`src/rtl/instr_ctrl_unit.sv`:
```
// Fetch/decode/sequencing controller for the ALU datapath: owns the PC, the IR, the carry/borrow flags
// and the IDLE/FETCH/EXEC/MEM/WB/HALTED sequence, one instruction in flight at a time.
module instr_ctrl_unit #(
    parameter logic [15:0] RESET_PC = 16'h0000
) (
    input  logic        clk_pi,
    input  logic        reset_pi,
    output logic        instr_req_po,
    output logic [15:0] pc_po,
    input  logic [15:0] instr_pi,
    input  logic        instr_valid_pi,
    output logic        arith_2op_po,
    output logic        arith_1op_po,
    output logic        addi_po,
    output logic        subi_po,
    output logic        load_or_store_po,
    output logic        stc_cmd_po,
    output logic        stb_cmd_po,
    output logic [2:0]  alu_func_po,
    output logic [5:0]  immediate_po,
    output logic        carry_in_po,
    output logic        borrow_in_po,
    input  logic        carry_out_pi,
    input  logic        borrow_out_pi,
    output logic [2:0]  rd_addr_po,
    output logic [2:0]  rs1_addr_po,
    output logic [2:0]  rs2_addr_po,
    output logic        reg_we_po,
    output logic [1:0]  wb_sel_po,
    output logic        mem_req_po,
    output logic        mem_we_po,
    input  logic        mem_ack_pi,
    input  logic        branch_taken_pi,
    output logic        halted_po
);

    typedef enum logic [2:0] {
        S_IDLE   = 3'd0,
        S_FETCH  = 3'd1,
        S_EXEC   = 3'd2,
        S_MEM    = 3'd3,
        S_WB     = 3'd4,
        S_HALTED = 3'd5
    } state_t;

    state_t      state_q, state_d;
    logic [15:0] pc_q, pc_d;
    logic [15:0] ir_q, ir_d;
    logic        carry_q, carry_d;
    logic        borrow_q, borrow_d;

    logic        instr_req_q, reg_we_q, mem_req_q, mem_we_q, halted_q;
    logic [6:0]  strb_q, strb_d;
    logic [1:0]  wb_sel_q, wb_sel_d;
    logic [2:0]  func_q, rd_q, rs1_q, rs2_q;
    logic [5:0]  imm_q;

    logic [3:0]  op_d;
    logic [11:0] ctl_d;
    logic        dec_a2, dec_a1, dec_movi, dec_addi, dec_subi, dec_ld, dec_st;
    logic        dec_br, dec_j, dec_stc, dec_stb, dec_rst, dec_halt;
    logic        dec_we, dec_flags, active_d;
    logic [15:0] pc_inc, br_off, j_off;

    // Decode always looks at the IR value that will be held next cycle, so the
    // registered strobes line up with the state they belong to.
    assign ir_d  = (state_q == S_FETCH && instr_valid_pi) ? instr_pi : ir_q;
    assign op_d  = ir_d[15:12];
    assign ctl_d = ir_d[11:0];

    assign dec_a2   = (op_d == 4'h1);
    assign dec_a1   = (op_d == 4'h2);
    assign dec_movi = (op_d == 4'h3);
    assign dec_addi = (op_d == 4'h4);
    assign dec_subi = (op_d == 4'h5);
    assign dec_ld   = (op_d == 4'h6);
    assign dec_st   = (op_d == 4'h7);
    assign dec_br   = (op_d >= 4'h8) && (op_d <= 4'hB);
    assign dec_j    = (op_d == 4'hC);
    assign dec_stc  = (op_d == 4'hF) && (ctl_d == 12'h001);
    assign dec_stb  = (op_d == 4'hF) && (ctl_d == 12'h002);
    assign dec_rst  = (op_d == 4'hF) && (ctl_d == 12'hAAA);
    assign dec_halt = (op_d == 4'hF) && (ctl_d == 12'hFFF);

    assign dec_we    = dec_a2 | dec_a1 | dec_addi | dec_subi | dec_ld | dec_movi;
    assign dec_flags = dec_a2 | dec_a1 | dec_addi | dec_subi | dec_stc | dec_stb;
    assign strb_d    = {dec_a2, dec_a1, dec_addi, dec_subi, dec_ld | dec_st, dec_stc, dec_stb};
    assign wb_sel_d  = dec_ld ? 2'b01 : (dec_movi ? 2'b10 : 2'b00);

    assign pc_inc = pc_q + 16'd1;
    assign br_off = {{10{ir_d[5]}}, ir_d[5:0]};
    assign j_off  = {{4{ir_d[11]}}, ir_d[11:0]};

    always_comb begin
        state_d  = state_q;
        pc_d     = pc_q;
        carry_d  = carry_q;
        borrow_d = borrow_q;
        case (state_q)
            S_IDLE:  state_d = S_FETCH;
            S_FETCH: if (instr_valid_pi) state_d = S_EXEC;
            S_EXEC:  state_d = (dec_ld | dec_st) ? S_MEM : S_WB;
            S_MEM:   if (mem_ack_pi) state_d = S_WB;
            S_WB: begin
                state_d = dec_halt ? S_HALTED : S_FETCH;
                pc_d    = pc_inc;
                if (dec_br && branch_taken_pi) pc_d = pc_inc + br_off;
                if (dec_j)                     pc_d = pc_inc + j_off;
                if (dec_flags) begin
                    carry_d  = carry_out_pi;
                    borrow_d = borrow_out_pi;
                end
                if (dec_rst) begin
                    pc_d     = RESET_PC;
                    carry_d  = 1'b0;
                    borrow_d = 1'b0;
                end
            end
            S_HALTED: state_d = S_HALTED;
            default:  state_d = S_IDLE;
        endcase
    end

    assign active_d = (state_d == S_EXEC) || (state_d == S_MEM) || (state_d == S_WB);

    // Outputs are registered from the next state so they are glitch-free and
    // still valid during the very cycle the state is entered.
    always_ff @(posedge clk_pi or posedge reset_pi) begin
        if (reset_pi) begin
            state_q     <= S_IDLE;
            pc_q        <= RESET_PC;
            ir_q        <= 16'h0000;
            carry_q     <= 1'b0;
            borrow_q    <= 1'b0;
            instr_req_q <= 1'b0;
            reg_we_q    <= 1'b0;
            mem_req_q   <= 1'b0;
            mem_we_q    <= 1'b0;
            halted_q    <= 1'b0;
            strb_q      <= 7'd0;
            wb_sel_q    <= 2'b00;
            func_q      <= 3'd0;
            imm_q       <= 6'd0;
            rd_q        <= 3'd0;
            rs1_q       <= 3'd0;
            rs2_q       <= 3'd0;
        end else begin
            state_q     <= state_d;
            pc_q        <= pc_d;
            ir_q        <= ir_d;
            carry_q     <= carry_d;
            borrow_q    <= borrow_d;
            instr_req_q <= (state_d == S_FETCH);
            reg_we_q    <= (state_d == S_WB) && dec_we;
            mem_req_q   <= (state_d == S_MEM);
            mem_we_q    <= (state_d == S_MEM) && dec_st;
            halted_q    <= (state_d == S_HALTED);
            strb_q      <= active_d ? strb_d : 7'd0;
            wb_sel_q    <= active_d ? wb_sel_d : 2'b00;
            func_q      <= active_d ? ir_d[2:0] : 3'd0;
            imm_q       <= active_d ? ir_d[5:0] : 6'd0;
            rd_q        <= active_d ? ir_d[11:9] : 3'd0;
            rs1_q       <= active_d ? ir_d[8:6] : 3'd0;
            rs2_q       <= active_d ? ir_d[5:3] : 3'd0;
        end
    end

    assign instr_req_po     = instr_req_q;
    assign pc_po            = pc_q;
    assign arith_2op_po     = strb_q[6];
    assign arith_1op_po     = strb_q[5];
    assign addi_po          = strb_q[4];
    assign subi_po          = strb_q[3];
    assign load_or_store_po = strb_q[2];
    assign stc_cmd_po       = strb_q[1];
    assign stb_cmd_po       = strb_q[0];
    assign alu_func_po      = func_q;
    assign immediate_po     = imm_q;
    assign carry_in_po      = carry_q;
    assign borrow_in_po     = borrow_q;
    assign rd_addr_po       = rd_q;
    assign rs1_addr_po      = rs1_q;
    assign rs2_addr_po      = rs2_q;
    assign reg_we_po        = reg_we_q;
    assign wb_sel_po        = wb_sel_q;
    assign mem_req_po       = mem_req_q;
    assign mem_we_po        = mem_we_q;
    assign halted_po        = halted_q;

endmodule

```
`config.mk`:
```
export PLATFORM = ihp-sg13g2
export DESIGN_NAME = instr_ctrl_unit
export DESIGN_NICKNAME = d
export VERILOG_FILES = /design/src/rtl/instr_ctrl_unit.sv
export SDC_FILE = /design/constraint.sdc
export NUM_CORES = 1
export LEC_CHECK = 0
export BUFFER_PORTS_ARGS = -buffer_cell sg13g2_buf_2
export CAP_MARGIN = 10
export CELL_PAD_IN_SITES_DETAIL_PLACEMENT = 0
export CELL_PAD_IN_SITES_GLOBAL_PLACEMENT = 1
export CORE_MARGIN = 24
export CORE_UTILIZATION = 35
export CTS_CLUSTER_DIAMETER = 40
export DETAILED_ROUTE_END_ITERATION = 6
export PLACE_DENSITY_LB_ADDON = 0.08
export SYNTH_ARGS = -nofsm -noshare
export SYNTH_HDL_FRONTEND = slang
export SYNTH_SLANG_ARGS = --single-unit
```
`constraint.sdc`:
```
create_clock -name clk_pi -period 3.1 [get_ports clk_pi]
set_input_delay 0.62 -clock clk_pi [delete_from_list [all_inputs] [get_ports clk_pi]]
set_output_delay 0.62 -clock clk_pi [all_outputs]
set_load 0.1 [all_outputs]
```
Word-level counts from Yosys, hierarchy flattened
Cells that the tools add are included.
- bits in registers: 69
- input bits: 23
- output and inout port bits: 50
- logic and storage cells: 89
- add/sub/neg operators: 3
- order comparisons: 2
- equality and inequality tests: 23
- mux-type cells: 22
- bitwise gates (word level): 8
- reductions and logical operators: 14
- operators with widths (kind ; number):
    16-bit 2-to-1 mux ; 4
    16-bit adder ; 2
    12-bit == test (second input constant) ; 2
    3-bit 2-to-1 mux ; 8
    3-bit one-hot mux with 6 select lines ; 1
    16-bit by 1-bit adder with 16-bit output (second input constant) ; 1
    4-bit by 3-bit == test with 1-bit output (second input constant) ; 4
    12-bit by 1-bit == test with 1-bit output (second input constant) ; 1
    12-bit by 2-bit == test with 1-bit output (second input constant) ; 1
    3-bit by 2-bit == test with 1-bit output (second input constant) ; 4
    3-bit == test (second input constant) ; 4
    1-bit logical AND ; 9
    4-bit by 2-bit == test with 1-bit output (second input constant) ; 2
    4-bit == test (second input constant) ; 2
    1-bit bitwise OR ; 8
    7-bit 2-to-1 mux ; 1
    3-bit by 1-bit == test with 1-bit output (second input constant) ; 2
    2-bit 2-to-1 mux ; 3
    6-bit 2-to-1 mux ; 1
    4-bit by 1-bit == test with 1-bit output (second input constant) ; 1
    4-bit greater-or-equal comparator (second input constant) ; 1
    4-bit <= comparator (second input constant) ; 1
    1-bit 2-to-1 mux ; 4
    3-bit logical NOT ; 1
    3 further kinds ; 4

Longest topological paths before layout
Gate-level depths: netlist of the first run.
- depth in word-level cells: 11
- mapped depth: 18
- gate-level depth less buffers: 15

Least setup slack after synthesis of the first run
OpenSTA, ideal clock, no wires.
- kind: input port to flip-flop
- start: input instr_valid_pi
- end: register pc_q[14], in the netlist pc_po[14]
- arrival time: 2.655 ns
- path slack: 0.323 ns
- cell stages on the path: 16
- buffers on the path: 3
- cell sequence: nand3b_1 -> nor2_1 -> buf_4 -> mux2_1 -> buf_4 -> a221oi_1 -> or3_1 -> o21ai_1 -> buf_4 -> o21ai_1 -> a221oi_1 -> a21o_2 -> a221oi_1 -> mux2_1 -> o21ai_1 -> nand2_1
- RTL lines (element ; RTL line ; source):
    from (decl) ; 11 ; input logic instr_valid_pi,
    1-bit logical AND (*) ; 67 ; assign ir_d = (state_q == S_FETCH && instr_valid_pi) ? instr_pi : ir_q;
    16-bit 2-to-1 mux (*) ; 67 ;
    named net ir_d[1] ; 48 ; logic [15:0] ir_q, ir_d;
    16-bit adder ; 107 ; if (dec_br && branch_taken_pi) pc_d = pc_inc + br_off;
    16-bit 2-to-1 mux ; 107 ;
    16-bit 2-to-1 mux ; 108 ; if (dec_j) pc_d = pc_inc + j_off;
    16-bit 2-to-1 mux (*) ; 113 ; if (dec_rst) begin
    to (signal assigned) ; 149 ; pc_q <= pc_d;
    to (decl) ; 47 ; logic [15:0] pc_q, pc_d;
Mark *: on every way through the listed nets, which the timed path passes. The rest lies on a longest branch.
A chain may end at the register's enable or synchronous reset.

Worst setup path in the final report of the first run
- start: input instr_valid_pi
- end: register pc_q[14], in the netlist pc_po[14]
- word-level cells in the longest chain between the ends: 8
- ends and longest elaborated chain (element ; RTL line):
    1-bit logical AND (*) ; 67
    16-bit 2-to-1 mux (*) ; 67
    branches (longest 5 deep; another with 16-bit adder) ; n/a
    16-bit 2-to-1 mux (*) ; 113
Mark *: on every way between the ends.

==> results of run 1 <==
==> stage by stage <==
step                hold slack, ns  setup slack [ns]
floorplan                    0.346             0.323
global placement             0.270             0.128
detailed placement           0.276            0.0674
CTS                          0.284             0.355
global route                 0.305             0.184
finish                       0.281             0.337
==> how the worst min path moves through the flow <==
stage,to,depth (start not counted),startpoint,slack (ns)
6_report,carry_in_po,2,carry_in_po,0.28
5_1_grt,carry_in_po,2,carry_in_po,0.31
4_1_cts,carry_in_po,2,carry_in_po,0.28
2_1_floorplan,rs1_addr_po[0],3,ir_q[6],0.35
3_5_place_dp,carry_in_po,2,carry_in_po,0.28
3_3_place_gp,borrow_in_po,2,borrow_in_po,0.27
==> area by class of cell <==
type                    instances  area [um^2]  area share (%)
inverters                      36          201            2.20
clock buffers                  17          749            8.19
multi-input cells             401         4060            44.4
clock inverters                 1         5.44          0.0595
flip-flops and latches         63         3090            33.7
repair buffers                126         1050            11.5
==> registers in the layout, indices dropped and copies added, names as in the netlist, 2 cells and up <==
register / flops
rs1_addr_po: 3
immediate_po: 6
ir_q: 16
state_q: 3
rd_addr_po: 3
wb_sel_po: 2
pc_po: 16
strb_q: 7
==> worst min-delay path: stages, from the launching register on <==
cell and delay (ns):
sg13g2_dfrbpq_1 0.17, sg13g2_nand2_1 0.03, sg13g2_o21ai_1 0.04
==> power by group <==
group	switching (mW)	total (mW)	internal, mW
registers	0.114	1.63	1.51
clock network	0.316	1.09	0.772
logic	1.93	2.68	0.747
total	2.36	5.40	3.03
==> per-layer routing <==
metal | wire, um | GRT usage [%] | up-vias
Metal1 | - | - | 2110
Metal4 | 399 | 0.205 | 0
Metal3 | 9080 | 11.4 | 66
Metal5 | 0 | 0 | -
Metal2 | 9830 | 15.7 | 1915
==> cells in the mapped netlist (5+ instances only) <==
cell	n
sg13g2_a21o_1	8
sg13g2_a21oi_1	42
sg13g2_a221oi_1	12
sg13g2_a22oi_1	7
sg13g2_and2_1	15
sg13g2_and3_1	11
sg13g2_buf_1	25
sg13g2_buf_2	8
sg13g2_dfrbpq_1	63
sg13g2_inv_1	35
sg13g2_mux2_1	12
sg13g2_nand2_1	38
sg13g2_nand2b_1	17
sg13g2_nand3_1	22
sg13g2_nand3b_1	5
sg13g2_nand4_1	10
sg13g2_nor2_1	56
sg13g2_nor2b_1	6
sg13g2_nor3_1	25
sg13g2_nor4_1	9
sg13g2_o21ai_1	45
sg13g2_or2_1	7
sg13g2_or3_1	5
sg13g2_or4_1	5
sg13g2_xnor2_1	22
sg13g2_xor2_1	8
==> cells by family (layout without fill, tap and decap cells) <==
| group | count (synthesis) | after routing | synth area share, % |
|---|---|---|---|
| AND/OR/NAND/NOR | 240 | 240 | 28.4 |
| AO/OA/AOI/OAI | 119 | 119 | 15.7 |
| buffers and inverters | 75 | 180 | 7.53 |
| flip-flops | 63 | 63 | 39.9 |
| XOR/XNOR | 30 | 30 | 5.63 |
| multiplexers | 12 | 12 | 2.82 |
==> impl_summary.log, run 1 <==
INFO  metric status = finished, violations left
INFO  metric violations = max-fanout violations
INFO  metric cellPowerDensity = 590 mW/mm^2
INFO  metric seq_area_frac_synth = 39.9%
INFO  metric fin_crit_sh = 89.1%
INFO  metric critical_path.cell_chain = buf_2, nand3b_1, nor2_1, buf_1, a21oi_1, a221oi_1, or3_1, o21ai_1, o21ai_1, a221oi_1, a21o_2, a221oi_1, mux2_1, o21ai_1, nand2_1
INFO  metric synth.lib_cells_used.distinct = 37
INFO  metric timing.rr.end = pc_po[14]
INFO  metric synth_top_cells_by_area = sg13g2_dfrbpq_1 (40%), sg13g2_o21ai_1 (5.3%), sg13g2_nor2_1 (5.3%)
INFO  metric final_instance_count_without_filler_cells = 644
INFO  metric cp.required = around 3.3 ns
INFO  metric layout_commonest_cell = sg13g2_buf_2
INFO  metric fin_tns_setup = 0 ns
INFO  metric layout-drive-gt1-share = 16.1%
INFO  metric globalRoute.totalOverflow = 0
INFO  metric cts_hold_buffers = 0
INFO  metric end_kind = flop
INFO  metric antenna_cells = 0
INFO  metric worst_setup_path_start_kind = input pin
INFO  metric main_synth_ff_type = sg13g2_dfrbpq_1
INFO  metric worstSetupStartpoint = instr_valid_pi
INFO  metric path_clk_slew = 0.03 ns
INFO  metric tritoncts = built
INFO  metric worst_skew_pair_later_pin_latency = 0.30 ns
INFO  metric timing.reg2reg.setup_slack = 0.42 ns
INFO  metric io_pins = 73
INFO  metric nNetsFinal = 668
INFO  metric rr_startpoint = pc_po[0]
INFO  metric tritoncts.num_buffers = 17
INFO  metric critical_path.max_fanout = 7
INFO  metric worst_clock_skew = 0.0202 ns
INFO  metric hold_viol = 0
INFO  metric cts_setup_buffers = 0
INFO  metric finish.utilization = ~43%
INFO  metric detailed_place_hpwl = between 15 and 20 mm
INFO  metric wl_per_cell = 30.0 um
INFO  metric synthesized_area_per_cell = 14.3 um^2
INFO  metric synth.yosys.warnings = 1
INFO  metric die_area = 0.0387 mm^2
INFO  metric drt_pass1_iterations = 4
INFO  metric dp.cells = 626
INFO  metric number_of_global_route_vias_before_repair = roughly 4.3k
INFO  metric route.vias.total = 4091
INFO  metric worst_path_max_delay_cell = sg13g2_a221oi_1
INFO  metric grtUsageTotal = 6.72%
INFO  metric avgViaCountPerCell = 6.35
INFO  metric final_cell_mix = sg13g2_buf_2 (74), sg13g2_dfrbpq_1 (63), sg13g2_nor2_1 (56)
INFO  metric die_width = 197 um
INFO  metric post_synth_inst_count = roughly 540
INFO  metric period_minus_slack = 2.76 ns
INFO  metric maximum_number_of_pins_on_one_net_before_global_route_repair = 17
INFO  metric clock-root-buffer = sg13g2_buf_8
INFO  metric floorplan.core_area = between 0.02 and 0.025 mm^2
INFO  metric post-layout-total-power = 5.40 mW
INFO  metric max_slew_violations = 0
INFO  metric filler_instances = 1341
INFO  metric core.rowCount = 38
INFO  metric yosysTopAreaCell = sg13g2_dfrbpq_1
INFO  metric cp-endpoint = pc_po[14]
INFO  metric setup.worst_path.class = in2reg
INFO  metric hp-class = reg2reg
INFO  metric largest_delay_share_family_worst_path = compound AO/OA/AOI/OAI gates
INFO  metric post_dp_cell_area = 0.00840 mm^2
INFO  metric post_cts_repair_resize_count = 0
INFO  metric timing.slew.headroom = 65.7%
INFO  metric rsz_0062_raised_after_global_routing = false
INFO  metric die_h = 197 um
INFO  metric tapCellCount = 0
INFO  metric worstPathArrival = 2.94 ns
INFO  metric wirelength = approximately 19 mm
INFO  metric worstMarginPinSlew = 0.860 ns
INFO  metric drcViolationCount = 0
INFO  metric yosys_register_bits = 63
INFO  metric max_freq = 362 MHz
INFO  metric cts.sinks = 63
INFO  metric worst_ir_drop_vdd = 4.30 mV
INFO  metric synth_nets = 562
INFO  metric clock_path_buffers = 2
INFO  metric initial_core_util = a little over a third
INFO  metric max_fanout_violation_count = 1
INFO  metric port_buffers = 72
INFO  metric power_leakage = around 810 nW
INFO  metric worst-r2r-cell-count = 13
INFO  metric synth.top_cell.area_share = 39.9%
INFO  metric setup_violations = 0
INFO  metric timing.critical_path.depth = 15
INFO  metric slowest_delay = 0.26 ns
INFO  metric path_buf_inv = 2
INFO  metric grt_first_pass_wirelength = 29.7 mm
INFO  metric dr.first_iter.drc_count = between 200 and 250
INFO  metric antenna_found_initial = 0
INFO  metric final_design_area_no_fill = 0.00915 mm^2
INFO  metric ant_nets = 0
INFO  metric global_placer_s_final_weighted_congestion = 0.535
INFO  metric synthesis.area = 0.00773 mm^2
INFO  metric syn2layout_area_growth = 18.4%
INFO  metric drv.max_cap_violation_count = 0
INFO  metric h_tree_depth = 4
Note: power is estimated with default switching activity, not from simulation.
==> run 2: changes to the inputs <==
--- a/config.mk
+++ b/config.mk
@@ -11,6 +11,7 @@
 export CELL_PAD_IN_SITES_GLOBAL_PLACEMENT = 1
 export CORE_MARGIN = 24
 export CORE_UTILIZATION = 35
+export CTS_BUF_LIST = sg13g2_buf_4 sg13g2_buf_8
 export CTS_CLUSTER_DIAMETER = 40
 export DETAILED_ROUTE_END_ITERATION = 6
 export PLACE_DENSITY_LB_ADDON = 0.08
==> run 2 against run 1 <==
  * Total power decreased by 8.2%
  * Critical endpoint unchanged
  * Sequential share of layout area increased by 1.3 points
  * Die area unchanged
  * The flow still finishes with violations (max-fanout violations)
  * Largest cell class unchanged
  * Global-route usage about the same
  * Final cell count unchanged
  * Flip-flop and latch count unchanged
  * Highest routed layer unchanged
  * Final area decreased by 3.8%
  * Register-to-register slack about the same
==> impl_summary.log, run 2 (synthesis results as in run 1) <==
INFO  metric status = finished, violations left
INFO  metric violations = max-fanout violations
INFO  metric die_h = 197 um
INFO  metric end_kind = flop
INFO  metric worst_path_max_delay_cell = sg13g2_a221oi_1
INFO  metric path_buf_inv = 2
INFO  metric filler_instances = 1373
INFO  metric cts_setup_buffers = 0
INFO  metric period_minus_slack = 2.82 ns
INFO  metric fin_crit_sh = around nine tenths
INFO  metric antenna_cells = 0
INFO  metric worst-r2r-cell-count = 13
INFO  metric drt_pass1_iterations = 5
INFO  metric largest_delay_share_family_worst_path = compound AO/OA/AOI/OAI gates
INFO  metric avgViaCountPerCell = around 6.4
INFO  metric max_freq = between 300 and 400 MHz
INFO  metric worst_setup_path_start_kind = input pin
INFO  metric tapCellCount = 0
INFO  metric h_tree_depth = 4
INFO  metric critical_path.max_fanout = 7
INFO  metric timing.rr.end = pc_po[14]
INFO  metric final.hold.worst_slack = 0.280 ns
INFO  metric cts_hold_buffers = 0
INFO  metric critical_path.cell_chain = buf_2, nand3b_1, nor2_1, buf_1, a21oi_1, a221oi_1, or3_1, o21ai_1, o21ai_1, a221oi_1, a21o_2, a221oi_1, mux2_1, o21ai_1, nand2_1
INFO  metric rr_startpoint = pc_po[0]
INFO  metric internal_power = 2.66 mW
INFO  metric layout-drive-gt1-share = 16.1%
INFO  metric worst_clock_skew = 0.00461 ns
INFO  metric grtUsageTotal = a little under 7%
INFO  metric globalRoute.totalOverflow = 0
INFO  metric worstPathArrival = 2.93 ns
INFO  metric clock-root-buffer = sg13g2_buf_8
INFO  metric fin_tns_setup = 0 ns
INFO  metric worst_ir_drop_vdd = between 8 and 9 mV
INFO  metric initial_core_util = between 30% and 40%
INFO  metric die_width = between 150 and 200 um
INFO  metric share_comb_of_total_power = 54.0%
INFO  metric timing.reg2reg.setup_slack = 0.41 ns
INFO  metric floorplan.core_area = roughly 0.021 mm^2
INFO  metric max_fanout_violation_count = 1
INFO  metric worst_skew_pair_later_pin_latency = 0.23 ns
INFO  metric number_of_global_route_vias_before_repair = approximately 4.3k
INFO  metric ant_nets = 0
INFO  metric power_leakage = around 820 nW
INFO  metric finish.utilization = 41.3%
INFO  metric timing.slew.headroom = 66.0%
INFO  metric cts.sinks = 63
INFO  metric hp-class = reg2reg
INFO  metric wl_per_cell = 29.8 um
INFO  metric min-delay-start = carry_in_po
INFO  metric hold_viol = 0
INFO  metric clock_path_buffers = 2
INFO  metric post_cts_repair_resize_count = 0
INFO  metric wirelength = roughly 19 mm
INFO  metric max_slew_violations = 0
INFO  metric drv.max_cap_violation_count = 0
INFO  metric routed_wire_length_on_metal3 = around 9.1 mm
INFO  metric detailed_place_hpwl = 15.3 mm
INFO  metric tritoncts = built
INFO  metric power.switching_fraction = 46.3%
INFO  metric timing.hold.worst_endpoint = carry_in_po
INFO  metric dr.first_iter.drc_count = between 200 and 250
INFO  metric global_placer_s_final_weighted_congestion = 0.535
INFO  metric drcViolationCount = 0
INFO  metric rsz_0062_raised_after_global_routing = false
INFO  metric antenna_found_initial = 0
INFO  metric cp.required = 3.20 ns
INFO  metric min_delay_path_depth = 2
INFO  metric syn2layout_area_growth = 13.9%
INFO  metric slowest_delay = 0.24 ns
INFO  metric wl_metal2 = 9.68 mm
INFO  metric cellPowerDensity = 563 mW/mm^2
INFO  metric setup.worst_path.class = in2reg
INFO  metric path_clk_slew = 0.03 ns
INFO  metric final_cell_mix = sg13g2_buf_2 (74), sg13g2_dfrbpq_1 (63), sg13g2_nor2_1 (56)
INFO  metric setup_violations = 0
INFO  metric nNetsFinal = 668
INFO  metric core.rowCount = 38
INFO  metric maximum_number_of_pins_on_one_net_before_global_route_repair = 17
INFO  metric die_area = between 0.03 and 0.04 mm^2
INFO  metric grt_first_pass_wirelength = 29.6 mm
INFO  metric port_buffers = 72
INFO  metric layout_commonest_cell = sg13g2_buf_2
INFO  metric worstMarginPinSlew = between 0.8 and 0.9 ns
INFO  metric io_pins = 73
INFO  metric share_of_total_power_in_the_clock_network = 13.1%
INFO  metric route.metal4.wl = 461 um
INFO  metric pwr-share-seq = 32.8%
INFO  metric route.vias.total = 4125
INFO  metric net-switching-power = ~2.3 mW
INFO  metric post-layout-total-power = 4.96 mW
INFO  metric tritoncts.num_buffers = 17
## run 2: cell count changes in the layout (fill, tap and decap cells not counted)
cell           previous run  this run
sg13g2_buf_16            16         0
sg13g2_buf_8              1        17
## run 2: tightest hold or removal path, delay by kind of cell, from the launching register on
kind	cells	cell delay (ns)
AND/OR/NAND/NOR	1	0.03
AO/OA/AOI/OAI	1	0.04
flip-flops	1	0.17
## run 2: worst max path at each step
stage                      endpoint  depth (start not counted)           start  slack [ns]
after floorplan           pc_po[14]                         16  instr_valid_pi        0.32
after global placement    pc_po[14]                         15  instr_valid_pi        0.13
after detailed placement  pc_po[14]                         15  instr_valid_pi        0.07
after CTS                 pc_po[14]                         15  instr_valid_pi        0.29
after global routing      pc_po[11]                         16  instr_valid_pi        0.09
final                     pc_po[14]                         15  instr_valid_pi        0.28
## run 2: power groups by stage
stage	Clock (mW)	Combinational [mW]	Sequential (mW)
floorplan	0	1.51	2.22
global placement	0	2.67	1.64
detailed placement	0	2.68	1.64
CTS	0.663	2.69	1.63
global route	0.704	2.92	1.65
finish	0.650	2.68	1.63
## run 2: area by class of cell
type / instances / area [um^2] / area share, %
multi-input combinational: 401 / 4060 / 46.1
clock buffer: 17 / 401 / 4.55
timing repair buffer: 126 / 1050 / 11.9
inverter: 36 / 201 / 2.29
sequential: 63 / 3090 / 35.1
clock inverter: 1 / 5.44 / 0.0618
## run 2: metrics by stage
stage | setup WS (ns) | instances | cell area [um^2]
final | 0.278 | 644 | 8810
after detailed placement | 0.0674 | 626 | 8400
after floorplan | 0.323 | 539 | 7730
after global placement | 0.128 | 626 | 8400
after CTS | 0.294 | 644 | 8810
after global routing | 0.0858 | 644 | 8810
## run 2: routing by layer
| metal | up-vias | share of wire, % | track usage [%] |
|---|---|---|---|
| Metal1 | 2112 | - | - |
| Metal2 | 1919 | 50 | 15.8 |
| Metal3 | 94 | 47 | 11.5 |
| Metal4 | 0 | 2.4 | 0.0569 |
| Metal5 | - | 0 | 0 |
==> run 3: changes to the inputs <==
--- a/config.mk
+++ b/config.mk
@@ -14,7 +14,8 @@
 export CTS_BUF_LIST = sg13g2_buf_4 sg13g2_buf_8
 export CTS_CLUSTER_DIAMETER = 40
 export DETAILED_ROUTE_END_ITERATION = 6
-export PLACE_DENSITY_LB_ADDON = 0.08
+export PLACE_DENSITY_LB_ADDON = 0.1
+export SLEW_MARGIN = 40
 export SYNTH_ARGS = -nofsm -noshare
 export SYNTH_HDL_FRONTEND = slang
 export SYNTH_SLANG_ARGS = --single-unit
==> run 3 against run 2 <==
  * The flow still finishes with violations (max-fanout violations)
  * Via count down 0.68%
  * First-iteration DRC count fell by 18%
  * Global-route usage barely moved
  * Critical path type unchanged
==> impl_summary.log, run 3 (synthesis results as in run 1) <==
INFO  metric finish.utilization = 41.4%
INFO  metric antenna_cells = 0
INFO  metric fin_ws = 0.319 ns
INFO  metric critical_path.cell_chain = buf_2, and2_1, buf_2, buf_1, a21oi_1, nor2_1, a221oi_1, a21oi_1, o21ai_1, o21ai_1, a221oi_1, a21oi_2, nor3_2, o21ai_1, a221oi_1, nor2b_1
INFO  metric violations = max-fanout violations
INFO  metric dr.first_iter.drc_count = 195
INFO  metric max_freq = 360 MHz
INFO  metric worstMarginPinSlew = 0.831 ns
INFO  metric globalRoute.totalOverflow = 0
INFO  metric final_cell_mix = sg13g2_buf_2 (75), sg13g2_dfrbpq_1 (63), sg13g2_nor2_1 (56)
INFO  metric die_h = between 150 and 200 um
INFO  metric cp.required = about 3.2 ns
INFO  metric rsz_0062_raised_after_global_routing = false
INFO  metric timing.rr.end = pc_po[14]
INFO  metric fin_crit_sh = roughly nine tenths
INFO  metric maximum_number_of_pins_on_one_net_before_global_route_repair = 17
INFO  metric max_slew_violations = 0
INFO  metric initial_core_util = a little over a third
INFO  metric timing.slew.headroom = 66.8%
INFO  metric hp-class = reg2reg
INFO  metric h_tree_depth = 4
INFO  metric end_kind = flop
INFO  metric setup_violations = 0
INFO  metric worstPathArrival = 2.89 ns
INFO  metric worst_ir_drop_vdd = 4.90 mV
INFO  metric ant_nets = 0
INFO  metric hold_viol = 0
INFO  metric timing.reg2reg.setup_slack = 0.45 ns
INFO  metric path_buf_inv = 3
INFO  metric place_ws = between 0.1 and 0.15 ns
INFO  metric timing.critical_path.depth = 16
INFO  metric critical_path.max_fanout = 8
INFO  metric die_width = 197 um
INFO  metric power_leakage = approximately 800 nW
INFO  metric port_buffers = 72
INFO  metric drcViolationCount = 0
INFO  metric power.switching_fraction = 46.2%
INFO  metric grt_first_pass_wirelength = around 29 mm
INFO  metric tapCellCount = 0
INFO  metric nNetsFinal = 670
INFO  metric antenna_found_initial = 0
INFO  metric worst_skew_pair_later_pin_latency = ~0.23 ns
INFO  metric tritoncts = built
INFO  metric clock-root-buffer = sg13g2_buf_8
INFO  metric clock_path_buffers = 2
INFO  metric share_comb_of_total_power = between 50% and 60%
INFO  metric syn2layout_area_growth = 14.1%
INFO  metric worst_setup_path_start_kind = input pin
INFO  metric min_delay_path_depth = 2
INFO  metric cts.sinks = 63
INFO  metric pwr-share-seq = 32.8%
INFO  metric cts_hold_buffers = 0
INFO  metric die_area = 0.0387 mm^2
INFO  metric post_cts_repair_resize_count = 0
INFO  metric period_minus_slack = around 2.8 ns
INFO  metric detailed_place_hpwl = 15.4 mm
INFO  metric avgViaCountPerCell = 6.34
INFO  metric tritoncts.num_buffers = 17
INFO  metric worst-r2r-cell-count = 13
INFO  metric layout_commonest_cell = sg13g2_buf_2
INFO  metric largest_delay_share_family_worst_path = compound AO/OA/AOI/OAI gates
INFO  metric max_fanout_violation_count = 1
INFO  metric io_pins = 73
INFO  metric number_of_global_route_vias_before_repair = 4182
INFO  metric internal_power = 2.67 mW
INFO  metric core.rowCount = 38
INFO  metric floorplan.core_area = 0.0213 mm^2
INFO  metric worstSetupStartpoint = instr_valid_pi
INFO  metric rr_startpoint = pc_po[0]
INFO  metric layout-drive-gt1-share = 16.3%
INFO  metric route.vias.total = between 4k and 5k
INFO  metric cts_setup_buffers = 0
INFO  metric status = finished, violations left
INFO  metric drv.max_cap_violation_count = 0
INFO  metric net-switching-power = 2.29 mW
INFO  metric path_clk_slew = 0.03 ns
INFO  metric wirelength = 19.1 mm
INFO  metric worst_path_max_delay_cell = sg13g2_a221oi_1
INFO  metric share_of_total_power_in_the_clock_network = 13.0%
INFO  metric grtUsageTotal = under 10%
INFO  metric wl_per_cell = 29.5 um
INFO  metric worst_clock_skew = between 0.004 and 0.005 ns
INFO  metric setup.worst_path.class = in2reg
INFO  metric global_placer_s_final_weighted_congestion = 0.535
INFO  metric fin_tns_setup = 0 ns
INFO  metric drt_pass1_iterations = 4
INFO  metric cp-endpoint = pc_po[12]
INFO  metric slowest_delay = 0.32 ns
INFO  metric cellPowerDensity = between 500 and 600 mW/mm^2
[run 3: routing by layer]
layer | track usage (%) | routed length (um) | up-vias
Metal5 | 0 | 0 | -
Metal4 | 0.114 | 389 | 2
Metal3 | 11.4 | 8940 | 90
Metal2 | 15.8 | 9760 | 1884
Metal1 | - | - | 2121
[run 3: power groups by stage]
| stage | registers [mW] | logic [mW] | clock network [mW] |
|---|---|---|---|
| after floorplan | 2.22 | 1.51 | 0 |
| after global placement | 1.63 | 2.67 | 0 |
| after detailed placement | 1.64 | 2.68 | 0 |
| after CTS | 1.63 | 2.70 | 0.657 |
| after global routing | 1.65 | 2.93 | 0.689 |
| final | 1.63 | 2.69 | 0.643 |
[run 3: layout make-up]
class | instances | area (um^2)
Fill cell | 1400 | 12500
Inverter | 36 | 201
Sequential cell | 63 | 3090
Timing Repair Buffer | 128 | 1070
Multi-Input combinational cell | 401 | 4060
Clock inverter | 1 | 5.44
Clock buffer | 17 | 401
[run 3: metrics by stage]
step,instance area (um^2),hold WS [ns],total power [mW],std cells
after floorplan,7730,0.346,3.74,539
after global placement,8420,0.272,4.30,628
after detailed placement,8420,0.277,4.32,628
after CTS,8820,0.284,4.98,646
after global routing,8820,0.303,5.27,646
final,8820,0.280,4.96,646
[run 3: how the worst min path moves through the flow]
stage | start | to | slack, ns
after global routing | carry_in_po | carry_in_po | 0.30
after floorplan | ir_q[6] | rs1_addr_po[0] | 0.35
final | carry_in_po | carry_in_po | 0.28
after detailed placement | carry_in_po | carry_in_po | 0.28
after global placement | carry_in_po | carry_in_po | 0.27
after CTS | carry_in_po | carry_in_po | 0.28
[run 3: worst register-to-register path, stage delays in order, from the launching register on]
cell,delay (ns)
sg13g2_dfrbpq_1,0.24
sg13g2_and4_1,0.30
sg13g2_nand4_1,0.30
sg13g2_nor3_2,0.20
sg13g2_nand3_1,0.23
sg13g2_or2_1,0.16
sg13g2_xnor2_1,0.26
sg13g2_and4_1,0.27
sg13g2_nand2_1,0.07
sg13g2_a21oi_1,0.08
sg13g2_a221oi_1,0.07
sg13g2_o21ai_1,0.14
sg13g2_mux2_1,0.18
sg13g2_nand2_1,0.04
